===== config.mk =====
export PLATFORM = asap7
export DESIGN_NAME = custom_subtractor54_9_seq
export DESIGN_NICKNAME = d
export VERILOG_FILES = /design/src/rtl/custom_arith_pkg.sv /design/src/rtl/custom_subtractor54_9_seq_chunk.sv /design/src/rtl/custom_subtractor54_9_seq.sv
export SDC_FILE = /design/constraint.sdc
export NUM_CORES = 1
export LEC_CHECK = 0
export CAP_MARGIN = 20
export CORE_AREA = 1.2 1.2 14.2 14.4
export CORNER = BC
export CTS_CLUSTER_SIZE = 30
export DETAILED_ROUTE_END_ITERATION = 12
export DIE_AREA = 0 0 15.4 15.6
export DONT_BUFFER_PORTS = 1
export MAX_ROUTING_LAYER = M5
export PLACE_DENSITY = 0.83
export SLEW_MARGIN = 10
export SYNTH_ARGS = -nofsm -noshare
export SYNTH_HDL_FRONTEND = slang
export SYNTH_HIERARCHICAL = 1
export SYNTH_MINIMUM_KEEP_SIZE = 0
export SYNTH_SLANG_ARGS = --single-unit

===== constraint.sdc =====
# times in ps, capacitances in fF
create_clock -name clk -period 444 [get_ports clk]
set_input_delay 0 -clock clk [delete_from_list [all_inputs] [get_ports clk]]
set_output_delay 0 -clock clk [all_outputs]
set_load 0.5 [all_outputs]

===== src/rtl/custom_arith_pkg.sv =====
// Shared arithmetic package for the FP datapath adder/subtractor family.
// Holds the sequencer state encoding, default operand widths and the
// helpers that size the chunk counter from the operand/chunk widths.
package custom_arith_pkg;

    // Default widths shared with the 54+9 mantissa/exponent adder.
    localparam int DEF_A_WIDTH = 54;
    localparam int DEF_B_WIDTH = 9;
    localparam int DEF_CHUNK   = 9;

    // Sequencer states for the multi-cycle arithmetic blocks.
    typedef enum logic [1:0] {
        ST_IDLE = 2'd0,
        ST_BUSY = 2'd1,
        ST_DONE = 2'd2
    } state_e;

    // Number of CHUNK-wide slices in an A_WIDTH operand.
    function automatic int calc_num_chunks(input int a_width, input int chunk);
        return a_width / chunk;
    endfunction

    // Width of a counter that indexes every chunk (never narrower than 1 bit).
    function automatic int calc_idx_width(input int num_chunks);
        return (num_chunks <= 1) ? 1 : $clog2(num_chunks);
    endfunction

endpackage


===== src/rtl/custom_subtractor54_9_seq_chunk.sv =====
// One CHUNK-bit slice of an unsigned ripple-borrow subtractor.
// Purely combinational: {bout, d} = a - b - bin, computed CHUNK+1 bits wide
// so bit CHUNK of the result is the borrow-out into the next slice.
module unsignedRippleBorrowSubtractorChunk #(
    parameter int CHUNK = 9
) (
    input  logic [CHUNK-1:0] a,
    input  logic [CHUNK-1:0] b,
    input  logic             bin,
    output logic [CHUNK-1:0] d,
    output logic             bout
);

    logic [CHUNK:0] w_full;

    // Extended subtraction; a negative result wraps so that bit CHUNK is set.
    always_comb begin
        w_full = {1'b0, a} - {1'b0, b} - {{CHUNK{1'b0}}, bin};
        d      = w_full[CHUNK-1:0];
        bout   = w_full[CHUNK];
    end

endmodule


===== src/rtl/custom_subtractor54_9_seq.sv =====
// Multi-cycle unsigned subtractor: Diff = A - zero_extend(B).
// Processes CHUNK bits per BUSY cycle through a single time-multiplexed
// slice, carrying the borrow between cycles in a register.
// Optional build macro: CUSTOM_SUB_SATURATE_EN -- when defined, a final
// borrow forces Diff to 0 (Borrow stays 1, Zero becomes 1).
//
// Handshake: an operand pair transfers on a rising edge where
// in_valid && in_ready; a result transfers on a rising edge where
// out_valid && out_ready. in_ready is high only in IDLE, out_valid only in
// DONE, and the result outputs are held unchanged while out_valid is high
// and out_ready is low. in_valid is ignored outside IDLE.
module custom_subtractor54_9_seq
    import custom_arith_pkg::*;
#(
    parameter int A_WIDTH = DEF_A_WIDTH,
    parameter int B_WIDTH = DEF_B_WIDTH,
    parameter int CHUNK   = DEF_CHUNK
) (
    input  logic               clk,
    input  logic               rst,
    input  logic               in_valid,
    output logic               in_ready,
    input  logic [A_WIDTH-1:0] A,
    input  logic [B_WIDTH-1:0] B,
    output logic               out_valid,
    input  logic               out_ready,
    output logic [A_WIDTH-1:0] Diff,
    output logic               Borrow,
    output logic               Zero,
    output state_e             o_dbg_state
);

    localparam int NUM_CHUNKS = calc_num_chunks(A_WIDTH, CHUNK);
    localparam int IDX_W      = calc_idx_width(NUM_CHUNKS);
    localparam logic [IDX_W-1:0] LAST_IDX = IDX_W'(NUM_CHUNKS - 1);

    // Reject configurations the chunked datapath cannot cover exactly.
    generate
        if (CHUNK < 1 || (A_WIDTH % CHUNK) != 0 || B_WIDTH > A_WIDTH) begin : g_bad_cfg
            $error("custom_subtractor54_9_seq: CHUNK must divide A_WIDTH and B_WIDTH must not exceed A_WIDTH");
        end
    endgenerate

    // Sequencer and datapath state.
    state_e             r_state;
    logic [IDX_W-1:0]   r_idx;
    logic [A_WIDTH-1:0] r_a;
    logic [A_WIDTH-1:0] r_b;
    logic [A_WIDTH-1:0] r_diff;
    logic               r_borrow_chain;
    logic               r_nonzero;
    logic               r_borrow;
    logic               r_zero;
    logic               r_in_ready;
    logic               r_out_valid;

    // Current slice operands/results.
    logic [CHUNK-1:0]   w_a_chunk;
    logic [CHUNK-1:0]   w_b_chunk;
    logic [CHUNK-1:0]   w_d;
    logic               w_bout;
    logic               w_last;
    logic               w_final_zero;
    int                 w_base;

    // Select the slice addressed by the chunk counter from the latched operands.
    always_comb begin
        w_base    = int'(r_idx) * CHUNK;
        w_a_chunk = r_a[w_base +: CHUNK];
        w_b_chunk = r_b[w_base +: CHUNK];
        w_last    = (r_idx == LAST_IDX);
        // Zero is tracked incrementally so the final cycle only ORs one slice.
        w_final_zero = ~(r_nonzero | (|w_d));
    end

    unsignedRippleBorrowSubtractorChunk #(
        .CHUNK (CHUNK)
    ) u_chunk (
        .a    (w_a_chunk),
        .b    (w_b_chunk),
        .bin  (r_borrow_chain),
        .d    (w_d),
        .bout (w_bout)
    );

    // Sequencer: accept operands, ripple one slice per cycle, hold the result.
    always_ff @(posedge clk or posedge rst) begin
        if (rst) begin
            r_state        <= ST_IDLE;
            r_idx          <= '0;
            r_a            <= '0;
            r_b            <= '0;
            r_diff         <= '0;
            r_borrow_chain <= 1'b0;
            r_nonzero      <= 1'b0;
            r_borrow       <= 1'b0;
            r_zero         <= 1'b0;
            r_in_ready     <= 1'b1;
            r_out_valid    <= 1'b0;
        end else begin
            case (r_state)
                ST_IDLE: begin
                    if (in_valid && r_in_ready) begin
                        r_a            <= A;
                        r_b            <= A_WIDTH'(B);
                        r_borrow_chain <= 1'b0;
                        r_nonzero      <= 1'b0;
                        r_idx          <= '0;
                        r_in_ready     <= 1'b0;
                        r_state        <= ST_BUSY;
                    end
                end

                ST_BUSY: begin
                    r_diff[w_base +: CHUNK] <= w_d;
                    r_borrow_chain          <= w_bout;
                    r_nonzero               <= r_nonzero | (|w_d);
                    if (w_last) begin
                        r_idx       <= '0;
                        r_borrow    <= w_bout;
                        r_out_valid <= 1'b1;
                        r_state     <= ST_DONE;
`ifdef CUSTOM_SUB_SATURATE_EN
                        // Underflow clamps the result to zero.
                        if (w_bout) begin
                            r_diff <= '0;
                            r_zero <= 1'b1;
                        end else begin
                            r_zero <= w_final_zero;
                        end
`else
                        r_zero <= w_final_zero;
`endif
                    end else begin
                        r_idx <= r_idx + 1'b1;
                    end
                end

                ST_DONE: begin
                    // No accept on the release edge; in_ready rises next cycle.
                    if (r_out_valid && out_ready) begin
                        r_out_valid <= 1'b0;
                        r_in_ready  <= 1'b1;
                        r_state     <= ST_IDLE;
                    end
                end

                default: begin
                    r_state     <= ST_IDLE;
                    r_idx       <= '0;
                    r_in_ready  <= 1'b1;
                    r_out_valid <= 1'b0;
                end
            endcase
        end
    end

    assign in_ready    = r_in_ready;
    assign out_valid   = r_out_valid;
    assign Diff        = r_diff;
    assign Borrow      = r_borrow;
    assign Zero        = r_zero;
    assign o_dbg_state = r_state;

endmodule


==> qor.json <==
{
  "timing": {
    "timing.final.crit_share": 0.963,
    "slew_headroom": 0.488,
    "tightest_slew_ps": 164,
    "finalSetupTns_ps": 0,
    "fin_worst_skew_ps": 7.88,
    "unrepaired_setup_endpoints_after_global_routing": "no",
    "setup_viol": 0,
    "finalWorstPathRequiredPeriod_ps": 428,
    "fin_worst_hold_slack_ps": 4.78,
    "final-max-slew-violation-count": 0,
    "crit_path_setup_slack_layout_ps": 16.2,
    "fmaxAchievable_mhz": 2340,
    "finalHoldViolations": 0
  },
  "cts": {
    "clock-root-buffer": "BUFx4",
    "cts_max_level": 4,
    "postCtsResizedCells": 0,
    "cts-root-to-sink-buffers": 2,
    "numCtsBuffers": 17,
    "clk_latency_ps": 67,
    "clock_sinks": 128,
    "cts.repair_timing.setup_buffer_count": 0,
    "cts_tree": "built",
    "cts.clk_slew.worst_paths_ps": 11
  },
  "global_routing": {
    "groute.usage.overall": 0.151,
    "largest_net_degree_at_the_start_of_global_routing": 82,
    "via_count_of_the_first_global_routing_pass": 6855,
    "grt_pass1_wl_um": 3600,
    "grt_overflow": 0
  },
  "routing": {
    "detail-route-antenna-nets": 0,
    "via_count": 8924,
    "m3_length_um": 1580,
    "m2_length_um": 861,
    "viasPerCell": 6.96,
    "dr_wl_m4_um": 455,
    "detailedRoute.firstIterationViolations": 257,
    "detail_route.first_pass.iterations": 4,
    "remaining_drc_errors": 0,
    "drt_wl_total_um": 3030,
    "avgRoutedWirePerCell_um": 2.36
  },
  "synthesis": {
    "area_of_the_mapped_netlist_um2": 99.5,
    "synth_cell_type_count": 41,
    "yosys_most_used_dff": "DFFASRHQNx1",
    "synth-seq-area-share": 0.488,
    "syn-instance-count": 665,
    "synth.ff_latch_count": 128,
    "asyncSetResetFlopFracSynth": 1.00,
    "ys.warnings.count": 33,
    "syn_area_per_cell_um2": 0.150
  },
  "floorplan": {
    "num_rows": 48,
    "starting_density": 0.595,
    "floorplan.die.width_um": 15.4,
    "io_pins": 127,
    "die_area_um2": 240,
    "total_core_area_um2": 167,
    "die_y_um": 15.6
  },
  "worst_hold_path": {
    "hold_path_class": "input pin to async pin"
  },
  "cells_and_area": {
    "finalCoreUtilization": 0.822,
    "post_route_cells_drive_above_1_share": 0.527,
    "finalNetCount": 1244,
    "finish.cell_count_without_fillers": 1283,
    "antennaDiodeCount": 0,
    "syn_to_final_growth_pct": 38.2
  },
  "worst_setup_path": {
    "worst_setup_path_end_kind": "flip-flop",
    "worst-path-max-fanout": 17,
    "regToRegSetupSlack_ps": 16,
    "cp.arrival_ps": 475,
    "critPathLaunchType": "flip-flop",
    "critical_path_class": "flip-flop to flip-flop",
    "timing.critical_path.required_ps": 491
  },
  "place": {
    "dp.cells": 859,
    "detailed_place_hpwl_um": 1470,
    "portBuffers": 0,
    "place_ws_ps": 36.5,
    "gp_congestion": 0.656
  },
  "power_and_ir_drop": {
    "cellPowerDensity_mw_per_mm2": 26500,
    "cellLeakagePower_nw": 73.7,
    "ir_worst_vdd_mv": 9.69
  },
  "outcome": {
    "run_status": "complete, no violations"
  },
  "flow_run": {
    "max_cap_viol_count": 0
  }
}
-- timing repair --
item	in CTS	in global routing
setup endpoints to repair	0	0
hold endpoints to repair	200	55
hold buffers	179	214
-- final cells by class --
class,instances,area [um2]
clock buffers,25,4.84
clock inverters,6,0.525
fillers,556,29.8
inverters,88,3.99
multi-input cells,410,41.5
flip-flops and latches,128,48.5
well taps,96,2.80
tie cells,128,5.60
repair buffers,402,29.7
-- power breakdown --
| group | internal (mW) | switching (mW) | total (mW) |
|---|---|---|---|
| Clock | 0.309 | 0.190 | 0.500 |
| Sequential | 0.750 | 0.183 | 0.933 |
| Combinational | 1.17 | 1.04 | 2.21 |
-- worst paths after layout --
| path | startpoint | endpoint | cells past startpoint |
|---|---|---|---|
| worst max-delay path | r_idx[1] | Zero | 15 |
| min in group clk | out_ready | out_valid | 7 |
| worst min register to register | r_borrow_chain | r_borrow_chain | 1 |
| worst max register to register | r_idx[1] | Zero | 15 |
| worst min-delay path | rst | r_a[4] | 6 |
| max in group asynchronous | rst | in_ready | 7 |
-- registers in the layout, indices dropped and copies added, names as in the netlist, 2 cells and up --
name and cells:
Diff 54, o_dbg_state 2, r_b 9, r_a 54, r_idx 3
-- cell usage after synthesis (2+ instances only) --
cell / count / area share
DFFASRHQNx1: 128 / 0.49
NAND2x1: 100 / 0.088
OA21x2: 98 / 0.10
INVx1: 86 / 0.038
AO21x1: 52 / 0.046
NOR2x1: 30 / 0.026
AND2x2: 27 / 0.024
OR2x2: 15 / 0.013
BUFx6f: 12 / 0.018
OA211x2: 12 / 0.014
XNOR2x2: 11 / 0.018
AOI21x1: 8 / 0.0094
BUFx12f: 8 / 0.021
OA222x2: 8 / 0.014
BUFx2: 6 / 0.0044
BUFx3: 6 / 0.0053
BUFx4f: 6 / 0.0070
XOR2x2: 6 / 0.0097
OR3x1: 5 / 0.0044
MAJx2: 4 / 0.0053
AND3x1: 3 / 0.0026
AO21x2: 3 / 0.0031
OAI22x1: 3 / 0.0044
OR4x1: 3 / 0.0031
OR5x1: 3 / 0.0035
AND5x1: 2 / 0.0023
AO22x1: 2 / 0.0026
AO32x1: 2 / 0.0023
FAx1: 2 / 0.0041
OR4x2: 2 / 0.0023
XNOR2x1: 2 / 0.0035
-- kinds of logic after synthesis --
logic type	share of synthesized area
simple gates	0.175
compound gates	0.201
flops	0.488
buf+inv	0.0953
xor+xnor	0.0309
fa+ha+maj	0.00938
other cells	0.000440
-- through the flow --
| stage | total power, mW | cell area [um2] |
|---|---|---|
| global route | 3.72 | 137 |
| detailed placement | 2.65 | 103 |
| global placement | 2.62 | 103 |
| floorplan | 2.50 | 105 |
| finish | 3.64 | 137 |
| CTS | 3.32 | 122 |
-- layout by cell type (no fill, tap or decap), drive strengths merged, types with 2 or more instances in the layout --
cell / netlist / layout
AND5: 2 / 2
OAI22: 3 / 3
AOI21: 8 / 8
OR5: 3 / 3
NOR2: 30 / 30
AND2: 27 / 27
INV: 88 / 94
MAJ: 4 / 4
OR3: 5 / 5
XNOR2: 13 / 13
OR2: 15 / 15
FA: 2 / 2
AO21: 55 / 55
OA222: 8 / 8
BUF: 38 / 427
AND3: 4 / 4
OA21: 98 / 98
AO22: 2 / 2
OR4: 5 / 5
AO32: 2 / 2
TIEHI: 1 / 128
OA211: 12 / 12
NAND2: 100 / 100
DFFASRHQN: 128 / 128
XOR2: 6 / 6
-- layer usage --
metal | part of all wire | track usage | vias up
M1 | - | - | 3044
M2 | 0.28 | 0.241 | 4628
M3 | 0.52 | 0.253 | 1110
M4 | 0.15 | 0.0340 | 142
M5 | 0.045 | 0.0382 | 0
M6 | 0 | - | 0
M7 | 0 | - | -
-- worst max-delay path: stages (launching register included) --
cell and delay, ps:
DFFASRHQNx1 67, NAND2x1 59, OA222x2 44, AOI21x1 9, INVx1 13, FAx1 15, INVx1 17, FAx1 23
MAJx2 28, NOR2x1 7, AO22x1 19, OA21x2 18, XNOR2x2 31, OR4x1 30, NOR2x1 12, AO21x1 15
(Power assumes the default switching activity.)
